[src/rtl/ac97_link_pkg.sv]
// ac97_link_pkg: AC-link command widths, arbiter states and the LM4550 register map
package ac97_link_pkg;
  localparam int SLOT_W = 20;
  localparam int TAG_W = 2;
  localparam int TAG_SLOT1_BIT = 14;
  localparam int TAG_SLOT2_BIT = 13;
  localparam int ADDR_W = 7;
  localparam int DATA_W = 16;
  localparam logic [DATA_W-1:0] RD_TIMEOUT_DATA = 16'hFFFF;
  typedef enum logic [2:0] {IDLE, ARB, ISSUE, WAIT_RD, COMPLETE} cmd_state_t;
  localparam int NUM_VALID = 22;
  localparam logic [ADDR_W-1:0] VALID_ADDRS [NUM_VALID] = '{
    7'h00, 7'h02, 7'h04, 7'h06, 7'h0A, 7'h0C, 7'h0E, 7'h10, 7'h12, 7'h14, 7'h16,
    7'h18, 7'h1A, 7'h1C, 7'h20, 7'h26, 7'h28, 7'h2A, 7'h2C, 7'h32, 7'h7C, 7'h7E
  };
  function automatic logic addr_ok(input logic [ADDR_W-1:0] a);
    addr_ok = 1'b0;
    for (int i = 0; i < NUM_VALID; i++) if (VALID_ADDRS[i] == a) addr_ok = 1'b1;
  endfunction
endpackage

[src/rtl/ac97_cmd_arbiter_rr.sv]
// rr_arbiter: round-robin pick starting after the last granted requester
module rr_arbiter #(
  parameter int NREQ = 2,
  localparam int IW = $clog2(NREQ)
) (
  input  logic            BIT_CLK,
  input  logic            RESET,
  input  logic [NREQ-1:0] req,
  input  logic            upd,
  output logic            any,
  output logic [IW-1:0]   pick
);
  logic [IW-1:0] last;
  always_comb begin
    pick = '0;
    for (int k = NREQ; k >= 1; k--)
      if (req[(int'(last) + k) % NREQ]) pick = IW'((int'(last) + k) % NREQ);
  end
  assign any = |req;
  always_ff @(posedge BIT_CLK or posedge RESET)
    if (RESET) last <= IW'(NREQ - 1);
    else if (upd) last <= pick;
endmodule

[src/rtl/ac97_cmd_arbiter.sv]
// ac97_cmd_arbiter: shares the AC-link command slots round-robin and matches read status.
// Define AC97_CMD_ADDR_FILTER_EN to reject addresses outside the LM4550 register map.
module ac97_cmd_arbiter import ac97_link_pkg::*; #(
  parameter int NREQ = 2,
  parameter int RD_TIMEOUT = 4,
  localparam int IW = $clog2(NREQ)
) (
  input  logic                   BIT_CLK,
  input  logic                   RESET,
  input  logic                   SYNC,
  input  logic                   CODEC_READY,
  input  logic [NREQ-1:0]        REQ,
  input  logic [NREQ-1:0]        REQ_RW,
  input  logic [NREQ*ADDR_W-1:0] REQ_ADDR,
  input  logic [NREQ*DATA_W-1:0] REQ_DATA,
  output logic [NREQ-1:0]        GNT,
  output logic [NREQ-1:0]        DONE,
  output logic [DATA_W-1:0]      RD_DATA,
  output logic                   ERR,
  output logic                   SLOT_VALID,
  output logic [TAG_W-1:0]       SLOT_TAG,
  output logic [SLOT_W-1:0]      SLOT1,
  output logic [SLOT_W-1:0]      SLOT2,
  input  logic                   STS_VALID,
  input  logic [ADDR_W-1:0]      STS_ADDR,
  input  logic [DATA_W-1:0]      STS_DATA
);
  cmd_state_t st, st_n;
  logic sync_q, fs, sent, rw_q, any, ok, match, tmo, err_n;
  logic [IW-1:0] pick, idx_q;
  logic [ADDR_W-1:0] addr_q;
  logic [DATA_W-1:0] data_q;
  logic [3:0] cnt;
  assign fs = SYNC & ~sync_q;
  assign match = STS_VALID && STS_ADDR == addr_q;
  assign tmo = fs && cnt + 4'd1 == 4'(RD_TIMEOUT);
`ifdef AC97_CMD_ADDR_FILTER_EN
  assign ok = addr_ok(REQ_ADDR[pick*ADDR_W +: ADDR_W]);
`else
  assign ok = 1'b1;
`endif
  rr_arbiter #(.NREQ(NREQ)) u_rr (
    .BIT_CLK(BIT_CLK),
    .RESET(RESET),
    .req(REQ),
    .upd(st == ARB && any),
    .any(any),
    .pick(pick)
  );
  assign GNT = st == ARB && any ? NREQ'(1) << pick : '0;
  assign DONE = st == COMPLETE ? NREQ'(1) << idx_q : '0;
  always_comb begin
    st_n = st;
    err_n = 1'b0;
    case (st)
      IDLE: st_n = CODEC_READY && any ? ARB : IDLE;
      ARB: begin
        st_n = !any ? IDLE : ok ? ISSUE : COMPLETE;
        err_n = any && !ok;
      end
      ISSUE: st_n = fs && sent ? (rw_q ? WAIT_RD : COMPLETE) : ISSUE;
      WAIT_RD: begin
        st_n = match || tmo ? COMPLETE : WAIT_RD;
        err_n = tmo && !match;
      end
      default: st_n = IDLE;
    endcase
  end
  always_ff @(posedge BIT_CLK or posedge RESET)
    if (RESET) st <= IDLE;
    else st <= st_n;
  // sent marks the frame whose slots are on air; the next FS retires them
  always_ff @(posedge BIT_CLK or posedge RESET) begin
    if (RESET) begin
      sync_q <= 1'b0;
      sent <= 1'b0;
      rw_q <= 1'b0;
      idx_q <= '0;
      addr_q <= '0;
      data_q <= '0;
      cnt <= '0;
      RD_DATA <= '0;
      ERR <= 1'b0;
      SLOT_VALID <= 1'b0;
      SLOT_TAG <= '0;
      SLOT1 <= '0;
      SLOT2 <= '0;
    end else begin
      sync_q <= SYNC;
      ERR <= err_n;
      if (st == ARB && any) begin
        rw_q <= REQ_RW[pick];
        addr_q <= REQ_ADDR[pick*ADDR_W +: ADDR_W];
        data_q <= REQ_DATA[pick*DATA_W +: DATA_W];
        idx_q <= pick;
      end
      if (st == ISSUE && fs) begin
        sent <= !sent;
        SLOT_VALID <= !sent;
        SLOT_TAG <= sent ? '0 : {1'b1, !rw_q};
        SLOT1 <= sent ? '0 : {rw_q, addr_q, 12'd0};
        SLOT2 <= sent || rw_q ? '0 : {data_q, 4'd0};
        cnt <= '0;
      end
      if (st == WAIT_RD) begin
        cnt <= fs ? cnt + 4'd1 : cnt;
        RD_DATA <= match ? STS_DATA : tmo ? RD_TIMEOUT_DATA : RD_DATA;
      end
    end
  end
endmodule

[config.mk]
export PLATFORM = asap7
export DESIGN_NAME = ac97_cmd_arbiter
export DESIGN_NICKNAME = d
export VERILOG_FILES = /design/src/rtl/ac97_link_pkg.sv /design/src/rtl/ac97_cmd_arbiter_rr.sv /design/src/rtl/ac97_cmd_arbiter.sv
export SDC_FILE = /design/constraint.sdc
export NUM_CORES = 1
export LEC_CHECK = 0
export ABC_AREA = 1
export CAP_MARGIN = 30
export CORE_MARGIN = 1.2
export CORE_UTILIZATION = 30
export CORNER = WC
export CTS_CLUSTER_SIZE = 8
export DETAILED_ROUTE_END_ITERATION = 10
export DONT_BUFFER_PORTS = 1
export GPL_ROUTABILITY_DRIVEN = 0
export PLACE_DENSITY = 0.57
export SLEW_MARGIN = 15
export SYNTH_ARGS = -nofsm -noshare
export SYNTH_HDL_FRONTEND = slang
export SYNTH_SLANG_ARGS = --single-unit
[constraint.sdc]
# times in ps, capacitances in fF
create_clock -name BIT_CLK -period 510 [get_ports BIT_CLK]
set_input_delay 76.5 -clock BIT_CLK [delete_from_list [all_inputs] [get_ports BIT_CLK]]
set_output_delay 76.5 -clock BIT_CLK [all_outputs]
set_load 2 [all_outputs]
==> results of run 1 <==
[kinds of logic (layout without fill, tap and decap cells)]
kind of cell,count (synthesis),after routing,share of synthesized area
compound gates,94,94,0.163
xor+xnor,14,14,0.0349
buf+inv,123,188,0.109
flops,77,77,0.437
other cells,2,93,0.00131
simple gates,152,153,0.256
[power by group]
part           switching [mW]  internal, mW
sequential             0.0327         0.199
clock                  0.0510        0.0378
combinational           0.188         0.127
total                   0.272         0.364
[critical path: stages (launching register included)]
cell         delay (ps)
DFFASRHQNx1         112
INVx2                25
AND3x2               67
AND3x1               47
BUFx5                60
[repair_timing]
action / CTS / global route
gates resized for setup: 3 / 1
pin swaps: 0 / 1
endpoints found under the hold margin: 76 / 7
hold buffers: 60 / 7
cloned: 0 / 1
setup buffers: 0 / 1
endpoints found under the setup margin: 2 / 2
[state kept, by name, indices dropped and copies added (netlist names)]
register and count:
RD_DATA 16, st 3, rw_q 1, cnt 4, data_q 16, SLOT_TAG 2, sync_q 1, ERR 1
idx_q 1, u_rr.last 1, addr_q 7, SLOT2 16, SLOT1 8
[cells in the final DEF, fill, tap and decap left out, drive strengths merged]
| cell type | count |
|---|---|
| OAI21 | 9 |
| OR3 | 4 |
| AOI211 | 1 |
| OA21 | 9 |
| NOR2 | 44 |
| NAND2 | 60 |
| TIELO | 16 |
| XNOR2 | 6 |
| DFFASRHQN | 77 |
| AND4 | 3 |
| AND3 | 25 |
| OAI22 | 9 |
| NOR3 | 16 |
| INV | 89 |
| AND2 | 1 |
| XOR2 | 8 |
| AOI21 | 20 |
| AO21 | 28 |
| BUF | 99 |
| AOI22 | 18 |
| TIEHI | 77 |
[routing by layer]
layer	part of all wire	global-route usage
M7	0	0
M6	0	0
M5	0.070	0.0305
M4	0.092	0.0255
M3	0.47	0.117
M2	0.37	0.129
[path summary, 6_finish.rpt]
kind                         startpoint          to  slack [ps]
max                               st[0]      GNT[0]          22
max in group asynchronous         RESET        rw_q         334
min reg2reg                   SLOT1[17]   SLOT1[17]          83
min in group asynchronous         RESET  RD_DATA[5]          16
min                        REQ_ADDR[11]   addr_q[4]           6
max reg2reg                       st[1]  data_q[10]          44
[metrics by stage]
| stage | instance area, um2 | setup slack [ps] |
|---|---|---|
| 3_5_place_dp | 72.2 | 59.7 |
| 3_3_place_gp | 72.2 | 69.4 |
| 4_1_cts | 78.3 | 1.96 |
| 2_1_floorplan | 70.8 | 106 |
| 5_1_grt | 79.0 | 2.20 |
| 6_report | 79.0 | 21.7 |
[Yosys cell counts]
cell         number
INVx2             5
AND3x2            1
OA21x2            9
NOR3x1            7
DFFASRHQNx1      77
BUFx12f           1
AO21x1           28
INVx1            80
NAND2x2          11
TIEHIx1           1
XOR2x2            8
BUFx2            25
NOR2x2           11
BUFx4f            1
OR3x1             4
AND3x1           23
OAI22x1           9
BUFx3             5
BUFx4             1
NAND2x1          49
AND4x1            3
AND2x2            1
NOR2x1           32
OAI21x1           9
XNOR2x1           6
AOI22x1          18
AOI211x1          1
NOR3x2            9
AND3x4            1
AOI21x1          20
BUFx6f            5
TIELOx1           1
[cell type report]
cell class,count,share of cell area
well taps,108,0.0399
clock inverters,4,0.00480
flip-flops and latches,77,0.370
multi-input cells,261,0.385
clock buffers,12,0.0161
inverters,85,0.0484
repair buffers,87,0.0846
tie cells,93,0.0515
==> summary.log, run 1 <==
[timing] ratio of final minimum period to clock period 0.957
[grt] largest net degree at the start of global routing 40
[critical_path] launching element type of the critical path flop
[clock_tree] clock slew at reported path FFs 38 ps
[final_layout] share of the core filled with cells in the final layout 0.365
[timing] pins over their slew limit 0
[power] power per standard cell area 8060 nW/um2
[placement] HPWL after DPL 1140 um
[clock_tree] cts bufs inserted 9
[final_layout] area used by multi-input combinational logic 30.4 um2
[power] Peak VDD IR 1690 uV
[floorplanning] Die Wd 17.3 um
[final_layout] number of diodes 0
[yosys] Syn Area/Cell 0.145 um2
[placement] cell count after placement 642
[final_layout] number of fillers in the final layout 1074
[timing] final setup TNS 0 ps
[worst_hold_path] class of the tightest hold or removal check primary input to flop
[floorplanning] die height 17.3 um
[yosys] sequential cell area fraction in the yosys report 0.437
[critical_path] Data required, critical path 434 ps
[clock_tree] Sink Count 77
[critical_path] critical path peak fanout 19
[timing] post-route clock skew 7.31 ps
[grt] All-Layer GR Usage 0.0613
[yosys] synth unique cells 32
[final_layout] net total in the final layout 692
[clock_tree] root buffer selected by CTS BUFx4
[routing] vias after detailed routing 4336
[worst_hold_path] number of cells traversed by the worst hold path 3
[final_layout] register area 29.2 um2
[routing] M3 wire len 700 um
[timing] Fin. Hold Viols 0
[yosys] gate count of the mapped netlist 462
[routing] number of nets with antenna violations after detailed routing 0
[routing] total wire length after detailed routing 1490 um
[timing] setup repair after global routing missed its margin false
[critical_path] Arrival @ worst endpoint 412 ps
[floorplanning] initial cell density of the core 0.309
[routing] total routed wire length on the M2 layer 549 um
[floorplanning] number of ports placed on the die boundary 142
[clock_tree] latest clock arrival within the worst-skew pair 95 ps
[grt] sum of overflow across all layers after global routing 0
[timing] achievable clock frequency 2050 MHz
[yosys] post-synthesis register bit count 77
[critical_path] type of element capturing the critical path output port
[job] max-cap check violation count 0
[yosys] portion of synthesized cell area occupied by the leading cell type 0.437
[floorplanning] Core Box Area 217 um2
[timing] worst hold slack after final layout 5.90 ps
[power] Lkg Pwr 701 nW
[placement] Buffers on Ports 0
[routing] router iterations before antenna repair 3
[final_layout] layout overhead on the synthesized area 18.1%
[floorplanning] area of the die 300 um2
[outcome] run status complete, no violations
[yosys] area of the mapped netlist 66.8 um2
[yosys] cells taking the most area after synthesis DFFASRHQNx1 44%, NAND2x1 6.4%, INVx1 5.2%
[clock_tree] TritonCTS clock tree built
[timing] clock period minus final worst setup slack 488 ps
[critical_path] path depth of the worst reg2reg path 6
[timing] worst slew margin relative to its limit 0.378
[routing] post-DR wirelength/cell 2.05 um
[routing] sum of M4 wire segment lengths after detailed routing 137 um
[timing] total setup violations reported at the end of the flow 0
[critical_path] class of the most critical setup path flop to output port
[floorplanning] number of placement rows 54
[grt] global-route wire length before repair 2300 um
[clock_tree] deepest clock path buffer count 2
[clock_tree] number of levels the H-tree was split into 3
[final_layout] share of layout cells above drive strength 1 0.260
[routing] vias per inst 5.96
[grt] number of global-route vias before repair 4335
[timing] transition time at the pin with the least slew margin 199 ps
[yosys] most area-hungry cell type in the Yosys netlist DFFASRHQNx1
[routing] DRC marker count from the first detailed-route iteration 102
[yosys] yosys synthesis warning count 1
[routing] detailed-route DRC error count 0
[power] post-route total power 636 uW
[final_layout] number of non-filler instances in the completed layout 727
(Power assumes the default switching activity.)
==> run 2, diff against run 1 <==
--- a/config.mk
+++ b/config.mk
@@ -5,16 +5,16 @@
 export SDC_FILE = /design/constraint.sdc
 export NUM_CORES = 1
 export LEC_CHECK = 0
-export ABC_AREA = 1
 export CAP_MARGIN = 30
 export CORE_MARGIN = 1.2
-export CORE_UTILIZATION = 30
+export CORE_UTILIZATION = 59
 export CORNER = WC
+export CTS_BUF_LIST = BUFx2_ASAP7_75t_R BUFx4_ASAP7_75t_R BUFx8_ASAP7_75t_R
 export CTS_CLUSTER_SIZE = 8
 export DETAILED_ROUTE_END_ITERATION = 10
 export DONT_BUFFER_PORTS = 1
 export GPL_ROUTABILITY_DRIVEN = 0
-export PLACE_DENSITY = 0.57
+export PLACE_DENSITY = 0.89
 export SLEW_MARGIN = 15
 export SYNTH_ARGS = -nofsm -noshare
 export SYNTH_HDL_FRONTEND = slang
==> run 2 against run 1 <==
Effect of this change: register-to-register slack got worse by 4 ps; cell area fell by 14%; largest cell class is now flip-flops and latches; sequential power fell by 5%; synthesized cell count fell by 15%; clock skew up 2.7 ps; clock-buffer cell count fell by 3; fmax fell by 0.31%; routed wire length is 11% lower; combinational power fell by 28%; setup slack worse by 1.5 ps; highest routed layer unchanged.
==> summary.log, run 2 <==
[outcome] run status complete, no violations
[final_layout] largest registers RD_DATA x16, SLOT2 x16, data_q x16
[clock_tree] clock slew at reported path FFs 65 ps
[critical_path] ordered list of cells on the worst path INVx1 > AND4x1 > BUFx3
[floorplanning] Core Box Area 96.6 um2
[critical_path] depth of the critical timing path with buffers and inverters included 3
[floorplanning] number of placement rows 36
[power] combinational share of power 0.438
[power] clock group share of total power 0.139
[yosys] most frequent cell after synthesis DFFASRHQNx1
[power] Lkg Pwr 614 nW
[worst_hold_path] class of the tightest hold or removal check primary input to flop
[timing] final setup TNS 0 ps
[floorplanning] Die Wd 12.4 um
[clock_tree] deepest clock path buffer count 2
[yosys] most area-hungry cell type in the Yosys netlist DFFASRHQNx1
[yosys] dominant synthesized flop cell DFFASRHQNx1
[yosys] Syn Area/Cell 0.150 um2
[critical_path] Worst path slowest cell DFFASRHQNx1
[timing] Fin. Hold Viols 0
[clock_tree] number of levels the H-tree was split into 3
[timing] setup repair after global routing missed its margin false
[timing] pins over their slew limit 0
[yosys] top cell types by occurrence after synthesis 77 x DFFASRHQNx1, 76 x INVx1, 37 x BUFx2
[routing] number of nets with antenna violations after detailed routing 0
[power] post-route total power 519 uW
[job] max-cap check violation count 0
[placement] Buffers on Ports 0
[final_layout] leading cell type in the layout, fill and taps excluded BUFx2
[worst_hold_path] number of cells traversed by the worst hold path 2
[clock_tree] Sink Count 77
[grt] All-Layer GR Usage 0.0974
[routing] DRC marker count from the first detailed-route iteration 128
[yosys] adder and majority gate portion of the synthesized area 0
[critical_path] type of element capturing the critical path output port
[clock_tree] post-cts resize count 0
[power] internal cell power 315 uW
[timing] clock period minus final worst setup slack 490 ps
[clock_tree] latest clock arrival within the worst-skew pair 103 ps
[power] sequential share of power 0.423
[clock_tree] TritonCTS clock tree built
[routing] vias per inst 6.99
[critical_path] maximum single-stage delay on the critical path 123 ps
[routing] detailed-route DRC error count 0
[critical_path] Arrival @ worst endpoint 413 ps
[timing] worst setup margin 20.2 ps
[critical_path] Data required, critical path 434 ps
[timing] transition time at the pin with the least slew margin 204 ps
[final_layout] number of diodes 0
[critical_path] cell family contributing the most delay on the critical path flip-flops
[placement] cell count after placement 505
[power] net switching share of the total power 0.393
[routing] router iterations before antenna repair 4
[grt] global-route wire length before repair 1900 um
[timing] achievable clock frequency 2040 MHz
[yosys] XOR/XNOR share of the synthesized area 0.0262
[grt] largest net degree at the start of global routing 54
[power] power per standard cell area 7640 nW/um2
[yosys] combinational family with the most area after synthesis compound AO/OA/AOI/OAI gates
[timing] total setup violations reported at the end of the flow 0
[power] Peak VDD IR 2650 uV
[floorplanning] initial cell density of the core 0.611
[timing] ratio of final minimum period to clock period 0.960
[placement] HPWL after DPL 903 um
[yosys] sequential cell area fraction in the yosys report 0.495
[clock_tree] root buffer selected by CTS BUFx2
[yosys] post-synthesis compound-gate area fraction 0.208
[yosys] gate count of the mapped netlist 392
[grt] number of global-route vias before repair 3880
[critical_path] critical path peak fanout 24
[timing] worst slew margin relative to its limit 0.362
[yosys] portion of synthesized cell area occupied by the leading cell type 0.495
[final_layout] number of non-filler instances in the completed layout 600
[final_layout] share of layout cells above drive strength 1 0.314
[critical_path] class of the most critical setup path flop to output port
[grt] sum of overflow across all layers after global routing 0
[timing] post-route clock skew 10.0 ps
[critical_path] Buf+Inv Stages, Crit Path 2
[yosys] yosys synthesis warning count 1
[yosys] area of the mapped netlist 59.0 um2
[clock_tree] cts bufs inserted 9
[critical_path] path depth of the worst reg2reg path 6
[routing] total wire length after detailed routing 1320 um
[final_layout] layout overhead on the synthesized area 15.2%
[critical_path] launching element type of the critical path flop
[final_layout] commonest cells after routing, fill and taps aside 92 x BUFx2, 77 x DFFASRHQNx1, 77 x TIEHIx1
[placement] worst setup slack after placement 62.6 ps
[yosys] cells taking the most area after synthesis DFFASRHQNx1 49%, AO222x2 7.1%, INVx1 5.6%
[final_layout] net total in the final layout 601
[yosys] post-synthesis register bit count 77
[power] Net Switching 204 uW
[yosys] share of flip-flops with an asynchronous set or reset after synthesis 1.00
[routing] post-DR wirelength/cell 2.20 um
[floorplanning] die height 12.4 um
[floorplanning] number of ports placed on the die boundary 142
[yosys] Simple-Gate Fraction of Synth Area 0.113
[routing] vias after detailed routing 4193
[floorplanning] area of the die 154 um2
[yosys] synth unique cells 32
-- run 2: cell families after synthesis --
group | count (synthesis)
buffers and inverters | 139
other | 2
AOI/OAI and AO/OA | 96
DFF | 77
xor gates and xnor gates | 9
and+or+nand+nor | 69
-- run 2: stage by stage --
| stage | instance area, um2 | hold WS [ps] | utilization |
|---|---|---|---|
| finish | 68.0 | 7.47 | 0.704 |
| global route | 68.0 | -0.113 | 0.704 |
| CTS | 65.9 | 2.23 | 0.682 |
| detailed placement | 60.3 | 58.4 | 0.625 |
| global placement | 60.3 | 58.3 | 0.625 |
| floorplan | 63.0 | 57.6 | - |
-- run 2: worst paths after layout --
check,slack [ps],end,start
worst max-delay path,20,GNT[1],st[0]
worst min-delay path,7,data_q[2],REQ_DATA[2]
worst max register to register,41,RD_DATA[8],st[0]
worst min register to register,73,SLOT2[11],data_q[7]
max in group asynchronous,327,cnt[2],RESET
min in group asynchronous,29,RD_DATA[4],RESET
-- run 2: power groups by stage --
stage / Sequential [mW] / Clock [mW] / Combinational [mW]
global route: 0.223 / 0.0768 / 0.237
detailed placement: 0.226 / 0 / 0.184
CTS: 0.220 / 0.0723 / 0.217
finish: 0.220 / 0.0723 / 0.227
floorplan: 0.218 / 0 / 0.182
global placement: 0.224 / 0 / 0.180
-- run 2: layer usage --
metal  wire (um)  global-route usage
M2           399               0.198
M5           100              0.0467
M7             0                   0
M4           186              0.0451
M3           635               0.193
M6             0                   0
-- run 2: final cells by class --
class                      instances  area [um2]
clock buffer                       9       0.656
inverter                          77        3.41
clock inverter                     7       0.802
tap                               72        2.10
sequential                        77        29.2
fill                             432        28.6
timing repair buffer              90        7.16
tie                               93        4.07
multi-input combinational        175        20.6
-- run 2: what timing repair did --
| action | 4_1_cts | 5_1_grt |
|---|---|---|
| hold buffers | 53 | 17 |
| cloned | 1 | 0 |
| endpoints found under the setup margin | 1 | 2 |
| endpoints found under the hold margin | 46 | 24 |
| pin swaps | 1 | 1 |
| setup buffers | 2 | 4 |
==> run 3, diff against run 2 <==
--- a/config.mk
+++ b/config.mk
@@ -15,6 +15,7 @@
 export DONT_BUFFER_PORTS = 1
 export GPL_ROUTABILITY_DRIVEN = 0
 export PLACE_DENSITY = 0.89
+export REMOVE_ABC_BUFFERS = 1
 export SLEW_MARGIN = 15
 export SYNTH_ARGS = -nofsm -noshare
 export SYNTH_HDL_FRONTEND = slang
==> run 3 against run 2 <==
Effect of this change: critical path depth increased by 1; non-clock buffer count fell by 7; combinational power about the same; sequential cell count unchanged; highest routed layer unchanged; clock-buffer cell count grew 1; sequential share of layout area rose by 0.54 points; critical endpoint is now GNT[0]; clock power increased by 3.6%.
==> summary.log, run 3 (same netlist as run 2, synthesis figures left out) <==
[critical_path] class of the most critical setup path flop to output port
[outcome] run status complete, no violations
[critical_path] launching element type of the critical path flop
[final_layout] number of non-filler instances in the completed layout 593
[clock_tree] number of levels the H-tree was split into 3
[timing] post-route clock skew 13.2 ps
[grt] number of global-route vias before repair 3950
[timing] total setup violations reported at the end of the flow 0
[routing] sum of M4 wire segment lengths after detailed routing 187 um
[grt] sum of overflow across all layers after global routing 0
[timing] worst setup margin 14.2 ps
[clock_tree] deepest clock path buffer count 2
[grt] largest net degree at the start of global routing 34
[placement] cell count after placement 509
[power] post-route total power 520 uW
[timing] achievable clock frequency 2020 MHz
[grt] global-route wire length before repair 1980 um
[final_layout] leading cell type in the layout, fill and taps excluded BUFx2
[final_layout] layout overhead on the synthesized area 13.8%
[final_layout] commonest cells after routing, fill and taps aside 89 x BUFx2, 77 x DFFASRHQNx1, 77 x TIEHIx1
[clock_tree] post-cts resize count 0
[final_layout] number of fillers in the final layout 477
[clock_tree] root buffer selected by CTS BUFx2
[routing] vias per inst 7.14
[floorplanning] Core Box Area 96.6 um2
[floorplanning] number of placement rows 36
[routing] router iterations before antenna repair 4
[final_layout] number of diodes 0
[final_layout] share of the core filled with cells in the final layout 0.695
[timing] final setup TNS 0 ps
[critical_path] setup slack of the worst register-to-register path 64 ps
[routing] vias after detailed routing 4234
[timing] Fin. Hold Viols 0
[power] power per standard cell area 7760 nW/um2
[clock_tree] cts bufs inserted 9
[floorplanning] area of the die 154 um2
[clock_tree] TritonCTS clock tree built
[critical_path] critical path peak fanout 11
[clock_tree] Sink Count 77
[timing] transition time at the pin with the least slew margin 197 ps
[placement] worst setup slack after placement 72.9 ps
[power] Peak VDD IR 3420 uV
[timing] pins over their slew limit 0
[routing] total wire length after detailed routing 1360 um
[placement] HPWL after DPL 940 um
[routing] total routed wire length on the M2 layer 400 um
[grt] All-Layer GR Usage 0.102
[routing] DRC marker count from the first detailed-route iteration 138
[floorplanning] initial cell density of the core 0.611
[worst_hold_path] class of the tightest hold or removal check primary input to flop
[final_layout] largest registers RD_DATA x16, SLOT2 x16, data_q x16
[critical_path] type of element capturing the critical path output port
[floorplanning] number of ports placed on the die boundary 142
[final_layout] share of layout cells above drive strength 1 0.305
[clock_tree] clock slew at reported path FFs 64 ps
[floorplanning] die height 12.4 um
[final_layout] net total in the final layout 594
[floorplanning] Die Wd 12.4 um
[routing] M3 wire len 631 um
[placement] Buffers on Ports 0
[power] Lkg Pwr 601 nW
[routing] number of nets with antenna violations after detailed routing 0
[routing] detailed-route DRC error count 0
[timing] worst slew margin relative to its limit 0.384
[routing] post-DR wirelength/cell 2.29 um
[clock_tree] latest clock arrival within the worst-skew pair 103 ps
[timing] setup repair after global routing missed its margin false
[critical_path] Arrival @ worst endpoint 419 ps
[job] max-cap check violation count 0
[timing] ratio of final minimum period to clock period 0.972
[timing] clock period minus final worst setup slack 496 ps
[critical_path] Data required, critical path 434 ps
-- run 3: path summary, 6_finish.rpt --
path,start,endpoint,cells past startpoint
worst max-delay path,st[2],GNT[0],4
worst min-delay path,REQ_DATA[11],data_q[11],2
worst max register to register,addr_q[5],RD_DATA[8],5
worst min register to register,data_q[6],SLOT2[10],1
max in group asynchronous,RESET,SLOT1[16],4
min in group asynchronous,RESET,RD_DATA[6],3
-- run 3: layer usage --
metal / part of all wire / GRT usage
M7: 0 / 0
M6: 0 / 0
M5: 0.10 / 0.0608
M4: 0.14 / 0.0330
M3: 0.46 / 0.196
M2: 0.29 / 0.215
-- run 3: timing repair --
item                                   CTS  global route
setup endpoints to repair                2             0
hold buffers                            52            12
setup buffers                            3             0
endpoints found under the hold margin   57            13
-- run 3: stage by stage --
step | hold WS, ps | cell area (um2)
floorplan | 57.6 | 57.1
global placement | 58.1 | 60.6
detailed placement | 58.4 | 60.6
CTS | 1.34 | 66.2
global route | 0.546 | 67.1
finish | 8.78 | 67.1
-- run 3: final cells by class --
class                      count  area (um2)  area share
sequential                    77        29.2       0.435
multi-input combinational    175        20.6       0.307
timing repair buffer          83        6.25      0.0932
tie                           93        4.07      0.0606
inverter                      77        3.41      0.0508
tap                           72        2.10      0.0313
clock inverter                 6       0.787      0.0117
clock buffer                  10       0.729      0.0109
-- run 3: report_power, final --
part / total, mW / internal [mW] / switching, mW
clock network: 0.0749 / 0.0216 / 0.0534
logic: 0.226 / 0.109 / 0.116
registers: 0.220 / 0.184 / 0.0358
total: 0.520 / 0.315 / 0.205
-- run 3: critical path, stage by stage, from the launching register on --
cell	delay [ps]
DFFASRHQNx1	108
INVx2	33
OR4x1	82
NOR2x2	53
BUFx6f	42
